$ cat src/rtl/noc_input_unit_if.sv
// Link-side and allocator-side signals of one router input port.
// The input unit uses the master modport; the link/allocator environment uses the slave modport.
interface noc_input_unit_if #(
   parameter int unsigned FLIT_W = 19
);
   logic [FLIT_W-1:0] in_flit;
   logic              credit_out;
   logic [FLIT_W-1:0] out_flit;
   logic [2:0]        out_port;
   logic              out_req;
   logic              out_grant;

   modport master (
      input  in_flit,
      input  out_grant,
      output credit_out,
      output out_flit,
      output out_port,
      output out_req
   );

   modport slave (
      output in_flit,
      output out_grant,
      input  credit_out,
      input  out_flit,
      input  out_port,
      input  out_req
   );
endinterface

$ cat src/rtl/noc_input_unit.sv
// Mesh router input unit: flit FIFO, XY route computation on head flits,
// wormhole route lock until the tail leaves, one upstream credit per dequeued flit.
module noc_input_unit #(
   parameter int unsigned COORD_W = 8,
   parameter int unsigned DEPTH   = 4
) (
   input  logic                     clk,
   input  logic                     rst_n,
   input  logic [COORD_W-1:0]       router_x,
   input  logic [COORD_W-1:0]       router_y,
   noc_input_unit_if.master         link,
   output logic [$clog2(DEPTH):0]   occupancy,
   output logic                     overflow_err,
   output logic                     proto_err
);
   localparam int unsigned FLIT_W = 3 + 2 * COORD_W;
   localparam int unsigned PTR_W  = $clog2(DEPTH);
   localparam logic [PTR_W:0] DEPTH_CNT = (PTR_W + 1)'(DEPTH);

   typedef enum logic [1:0] {IDLE, ROUTING, ACTIVE} state_t;
   typedef enum logic [1:0] {F_HEAD, F_TAIL, F_BODY, F_NONE} flit_type_t;
   typedef enum logic [2:0] {P_LOCAL, P_NORTH, P_SOUTH, P_EAST, P_WEST, P_NONE} port_t;

   logic [FLIT_W-1:0]  mem [DEPTH];
   logic [PTR_W-1:0]   rd_ptr, wr_ptr;
   logic [PTR_W:0]     count;
   logic [FLIT_W-1:0]  front;
   flit_type_t         front_type;
   logic [COORD_W-1:0] head_x, head_y;
   state_t             state, state_next;
   port_t              route_q, route_calc;
   logic               full, empty, push, pop, discard, credit_q;

   assign full       = (count == DEPTH_CNT);
   assign empty      = (count == '0);
   // Fullness is judged before any same-cycle pop, so a push while full is always dropped.
   assign push       = link.in_flit[FLIT_W-1] && !full;
   assign front      = mem[rd_ptr];
   assign front_type = flit_type_t'(front[FLIT_W-2 -: 2]);
   assign head_x     = front[2*COORD_W-1 -: COORD_W];
   assign head_y     = front[COORD_W-1:0];

   assign link.out_flit   = front;
   assign link.credit_out = credit_q;
   assign occupancy       = count;

   always_comb begin
      route_calc = P_LOCAL;
      if (head_x > router_x)      route_calc = P_EAST;
      else if (head_x < router_x) route_calc = P_WEST;
      else if (head_y > router_y) route_calc = P_NORTH;
      else if (head_y < router_y) route_calc = P_SOUTH;
   end

   always_comb begin
      state_next    = state;
      pop           = 1'b0;
      discard       = 1'b0;
      link.out_req  = 1'b0;
      link.out_port = P_NONE;
      case (state)
         IDLE: begin
            if (!empty) begin
               if (front_type == F_HEAD) begin
                  state_next = ROUTING;
               end else begin
                  pop     = 1'b1;
                  discard = 1'b1;
               end
            end
         end
         ROUTING: state_next = ACTIVE;
         ACTIVE: begin
            link.out_req  = !empty;
            link.out_port = route_q;
            if (!empty && link.out_grant) begin
               pop = 1'b1;
               if (front_type == F_TAIL) state_next = IDLE;
            end
         end
         default: state_next = IDLE;
      endcase
   end

   always_ff @(posedge clk or negedge rst_n) begin
      if (!rst_n) begin
         state        <= IDLE;
         route_q      <= P_NONE;
         rd_ptr       <= '0;
         wr_ptr       <= '0;
         count        <= '0;
         credit_q     <= 1'b0;
         overflow_err <= 1'b0;
         proto_err    <= 1'b0;
      end else begin
         state    <= state_next;
         credit_q <= pop;
         if (state == ROUTING) route_q <= route_calc;
         if (push) wr_ptr <= wr_ptr + 1'b1;
         if (pop)  rd_ptr <= rd_ptr + 1'b1;
         if (push && !pop)      count <= count + 1'b1;
         else if (!push && pop) count <= count - 1'b1;
         if (link.in_flit[FLIT_W-1] && full) overflow_err <= 1'b1;
         if (discard) proto_err <= 1'b1;
      end
   end

   // Storage is deliberately not reset; out_flit is meaningless while empty.
   always_ff @(posedge clk) begin
      if (push) mem[wr_ptr] <= link.in_flit;
   end
endmodule

$ cat src/flat_wrapper.sv
// flat-port wrapper written by rule: the top's interface ports become plain ports
module noc_input_unit_flat 
#(
   parameter int unsigned COORD_W = 8,
   parameter int unsigned DEPTH   = 4
)
  (clk, rst_n, router_x, router_y, occupancy, overflow_err, proto_err, link_in_flit, link_out_grant, link_credit_out, link_out_flit, link_out_port, link_out_req);
  noc_input_unit_if #(.FLIT_W((3 + 2 * COORD_W))) link_i ();
  input  logic clk;
  input  logic rst_n;
  input  logic [COORD_W-1:0] router_x;
  input  logic [COORD_W-1:0] router_y;
  output logic [$clog2(DEPTH):0] occupancy;
  output logic overflow_err;
  output logic proto_err;
  input wire logic [$bits(link_i.in_flit)-1:0] link_in_flit;
  input wire logic [$bits(link_i.out_grant)-1:0] link_out_grant;
  output wire logic [$bits(link_i.credit_out)-1:0] link_credit_out;
  output wire logic [$bits(link_i.out_flit)-1:0] link_out_flit;
  output wire logic [$bits(link_i.out_port)-1:0] link_out_port;
  output wire logic [$bits(link_i.out_req)-1:0] link_out_req;
  assign link_i.in_flit = link_in_flit;
  assign link_i.out_grant = link_out_grant;
  assign link_credit_out = link_i.credit_out;
  assign link_out_flit = link_i.out_flit;
  assign link_out_port = link_i.out_port;
  assign link_out_req = link_i.out_req;
  noc_input_unit #(.COORD_W(COORD_W), .DEPTH(DEPTH)) u_core (.clk(clk), .rst_n(rst_n), .router_x(router_x), .router_y(router_y), .link(link_i), .occupancy(occupancy), .overflow_err(overflow_err), .proto_err(proto_err));
endmodule
$ cat config.mk
export PLATFORM = ihp-sg13g2
export DESIGN_NAME = noc_input_unit_flat
export DESIGN_NICKNAME = d
export VERILOG_FILES = /design/src/rtl/noc_input_unit_if.sv /design/src/rtl/noc_input_unit.sv /design/src/flat_wrapper.sv
export SDC_FILE = /design/constraint.sdc
export NUM_CORES = 1
export LEC_CHECK = 0
export CAP_MARGIN = 20
export CORE_MARGIN = 24
export CORE_UTILIZATION = 55
export CTS_CLUSTER_SIZE = 7
export DETAILED_ROUTE_END_ITERATION = 8
export DONT_BUFFER_PORTS = 1
export GPL_TIMING_DRIVEN = 0
export PLACE_DENSITY = 0.72
export REMOVE_ABC_BUFFERS = 1
export SLEW_MARGIN = 20
export SYNTH_ARGS = -nofsm -noshare
export SYNTH_HDL_FRONTEND = slang
export SYNTH_SLANG_ARGS = --single-unit
$ cat constraint.sdc
create_clock -name clk -period 2.4 [get_ports clk]
set_input_delay 0.48 -clock clk [delete_from_list [all_inputs] [get_ports clk]]
set_output_delay 0.48 -clock clk [all_outputs]
set_load 0.01 [all_outputs]
Word-level counts from Yosys, hierarchy flattened:

Memory sizes are Yosys's and may differ from the RTL's.
Cells that the tools add are included.

* flip-flop bits (word level): 15
* bits in latches: 0
* bits in writable memories: 76
* bits in read-only memories: 0
* input bits: 38
* output and inout port bits: 29
* logic and storage cells: 59
* memories: 1

Memories
* u_core.mem: words 4, bits a word 19, rd ports 1, clocked after memory_dff 0, wr ports 1, line noc_input_unit.sv:24 `logic [FLIT_W-1:0] mem [DEPTH];`

* $add $sub $neg: 4
* $mul: 0
* divide/modulo/power cells: 0
* $lt $le $gt $ge: 4
* equal/unequal tests: 8
* shifts and indexed selects: 0
* muxes and demuxes: 20
* bitwise logic cells: 0
* reductions and logical operators: 14

Operators with widths (count)
* two-way mux 3 bit: 6
* greater-than comparator 8 bit: 2
* less-than comparator 8 bit: 2
* two-way mux 2 bit: 5
* two-way mux 1 bit: 7
* inequality test 2 x 1 -> 1 bit (second input constant): 3
* case mux 2 bit (3 select lines): 1
* logical AND 1 bit: 5
* adder 2 x 1 -> 2 bit (second input constant): 2
* == test 2 x 1 -> 1 bit (second input constant): 2
* zero test 1 bit: 4
* zero test 2 bit: 2
* AND reduction 4 bit: 1
* adder 3 x 1 -> 3 bit (second input constant): 1
* == test 3 bit (second input constant): 1
* zero test 3 bit: 1
* subtractor 3 x 1 -> 3 bit (second input constant): 1
* == test 2 bit (second input constant): 1
* inequality test 2 bit (second input constant): 1
* case mux 1 bit (2 select lines): 1
* nonzero test 2 bit: 1

Logic depth before layout (Yosys ltp):

Gate-level depths: netlist (run 1).

* depth after elaboration: 8
* gate-level depth with buffers: 10
* depth with buffers taken out: 7

Least setup slack after synthesis (run 1):

OpenSTA, ideal clock, no wires.

* path kind: register -> register
* start: register u_core.rd_ptr[0]
* end: register u_core.route_q[0]
* setup time: 0.119 ns
* data arrival time: 1.289 ns
* data required time: 2.281 ns
* slack: 0.992 ns
* stages on the path, launching flop included: 10
* path buffers: 2
* clock period less this slack: 1.408 ns
* path through: dfrbpq_1 -> buf_16 -> buf_16 -> mux4_1 -> xnor2_1 -> nand3_1 -> or3_1 -> nor4_2 -> nor3_1 -> a21o_1

* longest elaborated chain between the ends: 5
* elaborated cells between the ends (all ways): 7
* those cells by class: 3 x order compare; 3 x mux; 1 x memory

RTL lines
* from (decl): line noc_input_unit.sv:25 `logic [PTR_W-1:0] rd_ptr, wr_ptr;`
* from (signal assigned): line noc_input_unit.sv:100 `if (pop) rd_ptr <= rd_ptr + 1'b1;`
* memory (4 x 19 bit)
* named net link_out_flit[6]: line flat_wrapper.sv:19 `output wire logic [$bits(link_i.out_flit)-1:0] link_out_flit;`
* greater-than comparator 8 bit: line noc_input_unit.sv:51 `else if (head_y > router_y) route_calc = P_NORTH;`
* two-way mux 3 bit: line noc_input_unit.sv:51
* two-way mux 3 bit: line noc_input_unit.sv:50 `else if (head_x < router_x) route_calc = P_WEST;`
* two-way mux 3 bit: line noc_input_unit.sv:49 `if (head_x > router_x) route_calc = P_EAST;`
* to (signal assigned): line noc_input_unit.sv:98 `if (state == ROUTING) route_q <= route_calc;`
* to (decl): line noc_input_unit.sv:31 `port_t route_q, route_calc;`

The timed path passes the listed nets, and every way through them passes these cells.
A chain may end at the register's enable or synchronous reset.

Final worst setup path (run 1):

Same ends and word-level chain as after synthesis.

==> results of run 1 <==
[per-stage QoR]
step,worst slack [ps],hold slack [ps]
after global placement,-409.8,273.6
final,214.5,243.9
after CTS,171.8,233.3
after floorplan,374.1,261.4
after detailed placement,202.1,275.6
after global routing,28.52,199.3
[registers in the layout (all words and copies together) (netlist names)]
register / cells
u_core.wr_ptr: 2
u_core.proto_err: 1
u_core.link.credit_out: 1
u_core.route_q: 3
u_core.mem: 76
u_core.occupancy: 3
u_core.rd_ptr: 2
u_core.state: 2
u_core.overflow_err: 1
[synthesized netlist by cell type (all sizes together), types with 9 or more instances]
library cell / number
xnor2: 13
nand2b: 20
nand2: 9
buf: 17
nor2: 9
nand3: 12
dfrbpq: 91
o21ai: 12
inv: 14
mux2: 73
mux4: 19
[worst max-delay path by stage]
stage,start,end,depth (start not counted)
6_report,u_core.rd_ptr[0],u_core.route_q[0],9
3_3_place_gp,link_in_flit[18],u_core.mem[0][5],5
4_1_cts,u_core.rd_ptr[0],u_core.route_q[0],9
2_1_floorplan,link_in_flit[18],u_core.mem[0][0],5
5_1_grt,u_core.rd_ptr[0],u_core.route_q[0],9
3_5_place_dp,u_core.rd_ptr[0],u_core.route_q[0],9
[report_power, final]
| group | switching [mW] | internal (mW) | total, mW |
|---|---|---|---|
| logic | 0.984 | 1.15 | 2.14 |
| registers | 0.283 | 3.04 | 3.32 |
| clock network | 0.370 | 0.509 | 0.879 |
| total | 1.64 | 4.70 | 6.34 |
[critical path, stage by stage (launching register included)]
cell and delay [ps]:
sg13g2_dfrbpq_1 170, sg13g2_buf_1 240, sg13g2_buf_1 440, sg13g2_mux4_1 420, sg13g2_xnor2_1 100, sg13g2_nand3_1 120, sg13g2_or3_1 210, sg13g2_nor4_2 170
sg13g2_nor3_1 70, sg13g2_a21o_1 110
[routing by layer]
metal | vias up | share of wire (%)
Metal5 | - | 0.058
Metal4 | 2 | 0.96
Metal3 | 27 | 47
Metal2 | 1224 | 52
Metal1 | 1397 | -
[kinds of logic after synthesis]
logic type                after synthesis  synth area share [%]
muxes                                  92                 25.35
DFF                                    91                 55.16
and+or+nand+nor                        80                 9.295
buffers and inverters                  31                 4.445
AOI/OAI and AO/OA                      24                 2.963
xor gates and xnor gates               15                 2.694
other                                   1               0.08981
[cell type report]
| type | instances | area, µm² |
|---|---|---|
| Fill cell | 686 | 5274 |
| Sequential cell | 91 | 4458 |
| Multi-Input combinational cell | 211 | 3257 |
| Tie cell | 76 | 551.6 |
| Clock buffer | 17 | 391.9 |
| Timing Repair Buffer | 19 | 137.9 |
| Inverter | 14 | 76.20 |
| Clock inverter | 5 | 27.22 |
==> out/qor.yml, run 1 <==
area_delta_synth_final_pct: 10.13
synth_largest_area_cell: "sg13g2_dfrbpq_1"
tightest_slew_ps: 464.1
failing_checks: "max-fanout violations"
final_layout_size_suffix_gt1_share_pct: 5.312
groute.usage.overall_pct: 6.862
detail_route.drc_violations: 0
avgViaCountPerCell: 6.120
clock_buffers_created_by_tritoncts: 17
core_region_area_mm2: 0.01417
number_of_rows_in_the_core_area: 31
synthesis.instances: 334
static-leakage-power_nw: 381.1
place_congestion: 0.5194
p_total_mw: 6.339
post-place-cells: 411
number_of_port_buffers: 0
critical_path_arrival_ps: 2410
layout.cells.most_common: "sg13g2_dfrbpq_1"
initial_utilization_pct: 57.01
post_cts.resized_instances: 0
synth-seq-cells: 91
crit_type: "reg -> reg"
cts_setup_buffers: 0
fp.dieArea_mm2: 0.02863
die_w_um: 169.2
max_cap_viol_count: 0
slew_viol_final: 0
metal4WireLength_um: 133
r2r_end: "u_core.route_q[0]"
setup_viol_count_final: 0
vias: 2650
worstPathMaxFanout: 8
post_synth_cell_types: 30
finish.cell_count_without_fillers: 433
ir_drop_mv: 7.217
clk_pin_slew_ps: 30
clk-insertion-delay-late_ps: 330
rr_worst_depth: 9
place_area_mm2: 0.008481
drv_fanout: 1
drt-pass1-iter-count: 4
first_pass_grt_wire_length_um: 21390
groute.layer.metal4.usage_pct: 0
r2r_start: "u_core.rd_ptr[0]"
synth.area.top_cells: "sg13g2_dfrbpq_1 55%, sg13g2_mux2_1 16%, sg13g2_mux4_1 9.0%, sg13g2_xnor2_1 2.3%, sg13g2_nand2b_1 2.2%"
boundary_pin_count: 67
metal2Wirelength_um: 7204
drtAntennaViolNets: 0
yosysTopAreaCellShare_pct: 55.16
ys_dominant_reg_cell: "sg13g2_dfrbpq_1"
die_y_um: 169.2
clk_root_buffer_cell: "sg13g2_buf_4"
num_tap_cells: 0
avgSynthCellArea_um2: 24.20
grt_pass1_vias: 2889
final_wirelength_um: 13860
power.density_cell_area_mw_per_mm2: 712.2
critPathLaunchType: "flip-flop"
crit_path_end_kind: "flip-flop"
nets_final: 468
timing.hold.worst.class: "in -> async"
required_ps: 2620
worst_slew_margin_rel_pct: 81.49
final_core_utilization_pct: 62.79
leading_cell_types_in_the_layout_fill_and_taps_excluded: "91 x sg13g2_dfrbpq_1, 76 x sg13g2_tiehi, 73 x sg13g2_mux2_1"
clock.fmax_mhz: 457.6
grt_busiest_layer: "Metal2"
final-hold-violation-count: 0
synthesis.area_mm2: 0.008081
drt-wirelength-per-cell_um: 32.02
hold_buf_count_cts: 0
route.metal3.wl_um: 6518
clk_path_buf_depth: 2
final.period_utilization_pct: 91.06
detailedPlacementHpwl_um: 10830
run_status: "complete, but fails checks"
layout_skew_ps: 2.899
antennaDiodeCount: 0
fin_area_mm2: 0.008900
yosys_warnings: 1
clock_sink_count: 91
fin_crit_ps: 2185
drt_iter0_drc: 135
setup.reg_to_reg.worst_slack_ps: 210
synth_sequential_area_ratio_pct: 55.16
rsz_0062_raised_after_global_routing: "no"
grt-ovfl-total: 0
final.setup.tns_ps: 0
cts_max_level: 4
antenna_found_initial: 0
grt_max_degree: 17
globalRoutemetal2Util_pct: 16.41
tritoncts: "built"
metal3_usage_pct: 11.54
No activity file was read; power rests on OpenSTA's default activity.
==> run 2: changes to the inputs <==
Settings changed: ABC_AREA set to 1, PLACE_DENSITY 0.72 to 0.71.
==> out/qor.yml, run 2 <==
run_status: "complete, but fails checks"  # unchanged
failing_checks: "max-fanout violations"  # unchanged
multi_input_comb_area_mm2: 0.003375  # was 0.003257 mm²
p_total_mw: 6.129  # was 6.339 mW
cts_max_level: 4  # unchanged
clock_sink_count: 91  # unchanged
die_y_um: 174.2  # was 169.2 µm
avgSynthCellArea_um2: 15.11  # was 24.20 µm²
die_w_um: 174.2  # was 169.2 µm
fp.dieArea_mm2: 0.03036  # was 0.02863 mm²
drtAntennaViolNets: 0  # unchanged
avgViaCountPerCell: 5.545  # was 6.120
synthesis.instances: 580  # was 334
cell_class_contributing_the_biggest_share_of_worst_path_delay: "buffers and inverters"  # unchanged
drt_iter0_drc: 205  # was 135
number_of_port_buffers: 0  # unchanged
final-hold-violation-count: 0  # unchanged
crit_chain: "buf_1 > buf_1 > inv_8 > buf_1 > buf_1 > nand2_1 > nand3_1 > nand2_1 > inv_1"  # was buf_1 > buf_1 > mux4_1 > xnor2_1 > nand3_1 > or3_1 > nor4_2 > nor3_1 > a21o_1
synth-seq-cells: 91  # unchanged
largest_reg_flops: 76  # unchanged
globalRoutemetal2Util_pct: 18.01  # was 16.41%
boundary_pin_count: 67  # unchanged
synthesis.area_mm2: 0.008764  # was 0.008081 mm²
num_tap_cells: 0  # unchanged
power.density_cell_area_mw_per_mm2: 647.2  # was 712.2 mW/mm²
crit_type: "reg -> out"  # was reg -> reg
worst_slack_ps: 251.3  # was 214.5 ps
timing.hold.worst.class: "in -> async"  # unchanged
final_layout_size_suffix_gt1_share_pct: 5.942  # was 5.312%
drt-pass1-iter-count: 4  # unchanged
yosys_warnings: 1  # unchanged
clk_root_buffer_cell: "sg13g2_buf_4"  # unchanged
grt_max_degree: 17  # unchanged
route.metal3.wl_um: 7061  # was 6518 µm
ir_drop_mv: 15.23  # was 7.217 mV
critPathLaunchType: "flip-flop"  # unchanged
vias: 3826  # was 2,650
static-leakage-power_nw: 398.3  # was 381.1 nW
crit_top_cell: "sg13g2_buf_1"  # unchanged
final_wirelength_um: 15990  # was 13,860 µm
rr_worst_depth: 18  # was 9
most_numerous_cell_types_in_the_synthesized_netlist: "175 x sg13g2_nand2_1, 91 x sg13g2_dfrbpq_1, 88 x sg13g2_o21ai_1"  # was 91 x sg13g2_dfrbpq_1, 73 x sg13g2_mux2_1, 20 x sg13g2_nand2b_1
ys_dominant_reg_cell: "sg13g2_dfrbpq_1"  # unchanged
number_of_rows_in_the_core_area: 32  # was 31
clk-insertion-delay-late_ps: 340  # was 330 ps
critical_path_arrival_ps: 1670  # was 2410 ps
rsz_0062_raised_after_global_routing: "no"  # unchanged
post_cts.resized_instances: 0  # unchanged
slew_viol_final: 0  # unchanged
max_cap_viol_count: 0  # unchanged
area_delta_synth_final_pct: 8.075  # was 10.13%
placement.setup.worst_slack_ps: 303.8  # was 202.1 ps
drt-wirelength-per-cell_um: 23.17  # was 32.02 µm
tritoncts: "built"  # unchanged
metal3_usage_pct: 11.67  # was 11.54%
drv_fanout: 1  # unchanged
worst_slew_margin_rel_pct: 89.89  # was 81.49%
grt_busiest_layer: "Metal2"  # unchanged
detail_route.drc_violations: 0  # unchanged
cell_with_the_most_instances_after_synthesis: "sg13g2_nand2_1"  # was sg13g2_dfrbpq_1
clock_buffers_created_by_tritoncts: 17  # unchanged
r2r_end: "u_core.route_q[1]"  # was u_core.route_q[0]
layout.cells.most_common: "sg13g2_nand2_1"  # was sg13g2_dfrbpq_1
r2r_start: "u_core.rd_ptr[0]"  # unchanged
nets_final: 725  # was 468
worst_path_largest_cell_delay_ps: 230  # was 440 ps
hold_buf_count_cts: 0  # unchanged
grt-ovfl-total: 0  # unchanged
clock.fmax_mhz: 465.4  # was 457.6 MHz
synth_sequential_area_ratio_pct: 50.87  # was 55.16%
final.period_utilization_pct: 89.53  # was 91.06%
first_pass_grt_wire_length_um: 25190  # was 21,390 µm
post_synth_cell_types: 28  # was 30
cp_bufs_invs: 6  # was 2
initial_utilization_pct: 57.61  # was 57.01%
metal4WireLength_um: 592  # was 133 µm
cp_endpoint: "link_out_flit[3]"  # was u_core.route_q[0]
clk_pin_slew_ps: 40  # was 30 ps
cts_setup_buffers: 0  # unchanged
seq_cell_area_mm2: 0.004458  # unchanged
largest-register: "u_core.mem"  # unchanged
synth.area.top_cells: "sg13g2_dfrbpq_1 51%, sg13g2_nand2_1 14%, sg13g2_o21ai_1 9.1%, sg13g2_nand3_1 3.8%, sg13g2_buf_16 3.6%"  # was sg13g2_dfrbpq_1 55%, sg13g2_mux2_1 16%, sg13g2_mux4_1 9.0%, sg13g2_xnor2_1 2.3%, sg13g2_nand2b_1 2.2%
clk_path_buf_depth: 2  # unchanged
antenna_found_initial: 0  # unchanged
n_fill_cell: 829  # was 686
groute.layer.metal4.usage_pct: 0.3633  # was 0%
grt_pass1_vias: 3908  # was 2,889
place_congestion: 0.5195  # was 0.5194
worstPathMaxFanout: 8  # unchanged
groute.usage.overall_pct: 7.327  # was 6.862%
required_ps: 1920  # was 2620 ps
antennaDiodeCount: 0  # unchanged
detailedPlacementHpwl_um: 12470  # was 10,830 µm
core_region_area_mm2: 0.01521  # was 0.01417 mm²
slowest_stage: "sg13g2_buf_1"  # unchanged
cp_num_cells: 9  # unchanged
leading_cell_types_in_the_layout_fill_and_taps_excluded: "175 x sg13g2_nand2_1, 91 x sg13g2_dfrbpq_1, 88 x sg13g2_o21ai_1"  # was 91 x sg13g2_dfrbpq_1, 76 x sg13g2_tiehi, 73 x sg13g2_mux2_1
crit_path_end_kind: "output pin"  # was flip-flop
yosysTopAreaCellShare_pct: 50.87  # was 55.16%
synth_largest_area_cell: "sg13g2_dfrbpq_1"  # unchanged
tightest_slew_ps: 253.6  # was 464.1 ps
fin_crit_ps: 2149  # was 2185 ps
cp-startpoint: "u_core.rd_ptr[0]"  # unchanged
setup.reg_to_reg.worst_slack_ps: 340  # was 210 ps
layout_skew_ps: 3.700  # was 2.899 ps
metal2Wirelength_um: 8313  # was 7204 µm
setup_viol_count_final: 0  # unchanged
## run 2: changes by cell type after synthesis, moves of 19 or more
cell,delta
sg13g2_mux4_1,-19
sg13g2_mux2_1,-73
sg13g2_nand2_1,+166
sg13g2_inv_1,+43
sg13g2_nand3_1,+25
sg13g2_o21ai_1,+76
## run 2: per-stage QoR
| stage | TNS (ps) | hold slack (ps) | utilization, % | instance area, µm² | cells |
|---|---|---|---|---|---|
| 3_5_place_dp | 0 | 263.8 | 59.49 | 9050 | 668 |
| 6_report | 0 | 240.3 | 62.26 | 9471 | 690 |
| 5_1_grt | 0 | 206.0 | 62.26 | 9471 | 690 |
| 3_3_place_gp | -3183 | 256.4 | 57.49 | 8745 | 626 |
| 4_1_cts | 0 | 230.2 | 62.25 | 9469 | 690 |
| 2_1_floorplan | 0 | 251.6 | - | 8745 | 626 |
## run 2: how the worst min path moves through the flow
| stage | startpoint | end | slack, ps | cells past startpoint |
|---|---|---|---|---|
| final | rst_n | u_core.wr_ptr[0] | 240 | 0 |
| after global routing | rst_n | u_core.occupancy[2] | 210 | 0 |
| after CTS | rst_n | u_core.state[0] | 230 | 0 |
| after detailed placement | u_core.state[1] | u_core.state[0] | 260 | 1 |
| after global placement | u_core.state[1] | u_core.state[0] | 260 | 1 |
| after floorplan | u_core.state[1] | u_core.state[0] | 250 | 1 |
## run 2: report_power, final
group	switching, mW	internal (mW)	total, mW
logic	1.35	0.710	2.06
clock network	0.377	0.509	0.886
registers	0.231	2.96	3.19
total	1.95	4.18	6.13
## run 2: routing by layer
layer / part of all wire [%] / vias up
Metal1: - / 2051
Metal2: 52 / 1695
Metal3: 44 / 76
Metal4: 3.7 / 4
Metal5: 0.11 / -
## run 2: kinds of logic (layout without fill, tap and decap cells)
kind of cell    after synthesis  count (layout)  synth area share [%]
compound gates              108             108                 11.26
xor+xnor                     12              12                 1.988
buf+inv                      90             125                 10.54
flops                        91              91                 50.87
other cells                   1              76               0.08282
simple gates                278             278                 25.26
## run 2: final cells by class
class	instances	area share (%)
clock buffer	17	4.138
inverter	61	3.812
multi-input combinational	398	35.63
tie	76	5.824
timing repair buffer	42	3.238
sequential	91	47.07
clock inverter	5	0.2874
==> run 3: changes to the inputs <==
Settings changed: REMOVE_ABC_BUFFERS 1 to not set.
==> out/qor.yml, run 3 (synthesis results as in run 2) <==
final.period_utilization_pct: 93.23  # was 89.53%
power_frac_comb_pct: 37.8  # was 33.5%
cts_max_level: 4  # unchanged
drt-pass1-iter-count: 4  # unchanged
layout.cells.most_common: "sg13g2_nand2_1"  # unchanged
static-leakage-power_nw: 379.1  # was 398.3 nW
cell_class_contributing_the_biggest_share_of_worst_path_delay: "buffers and inverters"  # unchanged
final_core_utilization_pct: 65.30  # was 62.26%
crit_path_end_kind: "output pin"  # unchanged
drt_iter0_drc: 221  # was 205
final.setup.tns_ps: 0  # unchanged
required_ps: 1920  # about the same
leading_cell_types_in_the_layout_fill_and_taps_excluded: "175 x sg13g2_nand2_1, 91 x sg13g2_dfrbpq_1, 88 x sg13g2_o21ai_1"  # unchanged
die_w_um: 174.2  # unchanged
worst_slack_ps: 162.5  # was 251.3 ps
grt_pass1_vias: 4099  # was 3,908
critical_path_arrival_ps: 1760  # was 1670 ps
groute.usage.overall_pct: 8.335  # was 7.327%
first_pass_grt_wire_length_um: 28410  # was 25,190 µm
net-switching-power_mw: 2.118  # was 1.953 mW
core_region_area_mm2: 0.01521  # unchanged
hold_buf_count_cts: 0  # unchanged
place_congestion: 0.5342  # was 0.5195
nets_final: 740  # was 725
tritoncts: "built"  # unchanged
crit_type: "reg -> out"  # unchanged
cp_bufs_invs: 8  # was 6
largest_reg_flops: 76  # unchanged
r2r_start: "u_core.rd_ptr[1]"  # was u_core.rd_ptr[0]
die_y_um: 174.2  # unchanged
drtAntennaViolNets: 0  # unchanged
worst_path_largest_cell_delay_ps: 210  # was 230 ps
cts_setup_buffers: 0  # unchanged
vias: 3956  # was 3,826
rsz_0062_raised_after_global_routing: "no"  # unchanged
final_wirelength_um: 18420  # was 15,990 µm
drv_fanout: 1  # unchanged
largest-register: "u_core.mem"  # unchanged
worst_slew_margin_rel_pct: 88.63  # was 89.89%
clk_root_buffer_cell: "sg13g2_buf_4"  # unchanged
clock_sink_count: 91  # unchanged
share_seq_of_total_power_pct: 48.6  # was 52.0%
antennaDiodeCount: 0  # unchanged
clock.fmax_mhz: 446.9  # was 465.4 MHz
detail_route.drc_violations: 0  # unchanged
critPathLaunchType: "flip-flop"  # unchanged
num_tap_cells: 0  # unchanged
area_delta_synth_final_pct: 13.35  # was 8.075%
timing.hold.worst.class: "in -> async"  # unchanged
ir_drop_mv: 15.76  # was 15.23 mV
final_layout_size_suffix_gt1_share_pct: 8.652  # was 5.942%
clk_pin_slew_ps: 40  # about the same
antenna_found_initial: 0  # unchanged
detailedPlacementHpwl_um: 14490  # was 12,470 µm
crit_chain: "buf_16 > buf_2 > inv_8 > buf_16 > buf_2 > buf_8 > buf_1 > nand3_1 > nand2_1 > inv_1"  # was buf_1 > buf_1 > inv_8 > buf_1 > buf_1 > nand2_1 > nand3_1 > nand2_1 > inv_1
setup_viol_count_final: 0  # unchanged
switching_share_pct: 32.16  # was 31.86%
clkPwrFrac_pct: 13.6  # was 14.5%
tightest_slew_ps: 285.2  # was 253.6 ps
p_int_mw: 4.466  # was 4.176 mW
cp-startpoint: "u_core.rd_ptr[1]"  # was u_core.rd_ptr[0]
number_of_rows_in_the_core_area: 32  # unchanged
slowest_stage: "sg13g2_dfrbpq_1"  # was sg13g2_buf_1
slew_viol_final: 0  # unchanged
power.density_cell_area_mw_per_mm2: 662.8  # was 647.2 mW/mm²
number_of_port_buffers: 0  # unchanged
initial_utilization_pct: 57.61  # unchanged
boundary_pin_count: 67  # unchanged
final-hold-violation-count: 0  # unchanged
grt-ovfl-total: 0  # unchanged
n_fill_cell: 811  # was 829
fin_crit_ps: 2237  # was 2149 ps
clk-insertion-delay-late_ps: 340  # about the same
clk_path_buf_depth: 2  # unchanged
fp.dieArea_mm2: 0.03036  # unchanged
rr_worst_depth: 17  # was 18
placement.setup.worst_slack_ps: 108.0  # was 303.8 ps
avgViaCountPerCell: 5.611  # was 5.545
cp_num_cells: 10  # was 9
max_cap_viol_count: 0  # unchanged
layout_skew_ps: 3.858  # was 3.700 ps
grt_max_degree: 17  # unchanged
clock_buffers_created_by_tritoncts: 17  # unchanged
run_status: "complete, but fails checks"  # unchanged
drt-wirelength-per-cell_um: 26.13  # was 23.17 µm
worstPathMaxFanout: 8  # unchanged
failing_checks: "max-fanout violations"  # unchanged
run 3: cell count changes in the layout (fill, tap and decap cells not counted), sizes merged:
cell | previous run | this run
buf | 59 | 74
run 3: path summary, 6_finish.rpt:
path / end / slack, ps
max in group asynchronous: u_core.route_q[0] / 2140
min in group clk: u_core.overflow_err / 270
worst max register to register: u_core.route_q[0] / 300
worst min-delay path: u_core.state[1] / 240
worst max-delay path: link_out_flit[16] / 160
worst min register to register: u_core.state[0] / 290
run 3: final cells by class:
class | instances | area, µm² | share of cell area [%]
clock buffer | 17 | 391.9 | 3.945
sequential | 91 | 4458 | 44.88
tie | 76 | 551.6 | 5.553
clock inverter | 5 | 27.22 | 0.2740
multi-input combinational | 398 | 3375 | 33.97
timing repair buffer | 28 | 206.8 | 2.082
buffer | 29 | 562.5 | 5.662
inverter | 61 | 361.1 | 3.635
run 3: metrics by stage:
step	hold WS, ps	total power [mW]	cell area, µm²	instances
after global placement	259.0	5.532	9308	655
after detailed placement	271.2	5.714	9511	683
after floorplan	251.6	4.992	9308	655
after CTS	237.3	6.609	9932	705
after global routing	212.8	7.010	9934	705
final	238.0	6.584	9934	705
run 3: power by group through the flow:
| stage | clock (mW) | sequential (mW) | combinational (mW) |
|---|---|---|---|
| floorplan | 0 | 3.15 | 1.84 |
| global placement | 0 | 3.20 | 2.33 |
| detailed placement | 0 | 3.22 | 2.50 |
| CTS | 0.903 | 3.20 | 2.51 |
| global route | 0.969 | 3.25 | 2.79 |
| finish | 0.895 | 3.20 | 2.49 |
run 3: repair_timing:
action	in CTS	in global routing
endpoints found under the setup margin	4	5
resized for setup	1	1
hold endpoints to repair	0	0
run 3: layer usage:
layer	vias up	GRT usage, %	routed length [µm]
Metal2	1780	19.33	8818
Metal3	91	14.23	8787
Metal5	-	0	0
Metal1	2085	-	-
Metal4	0	0.3343	817
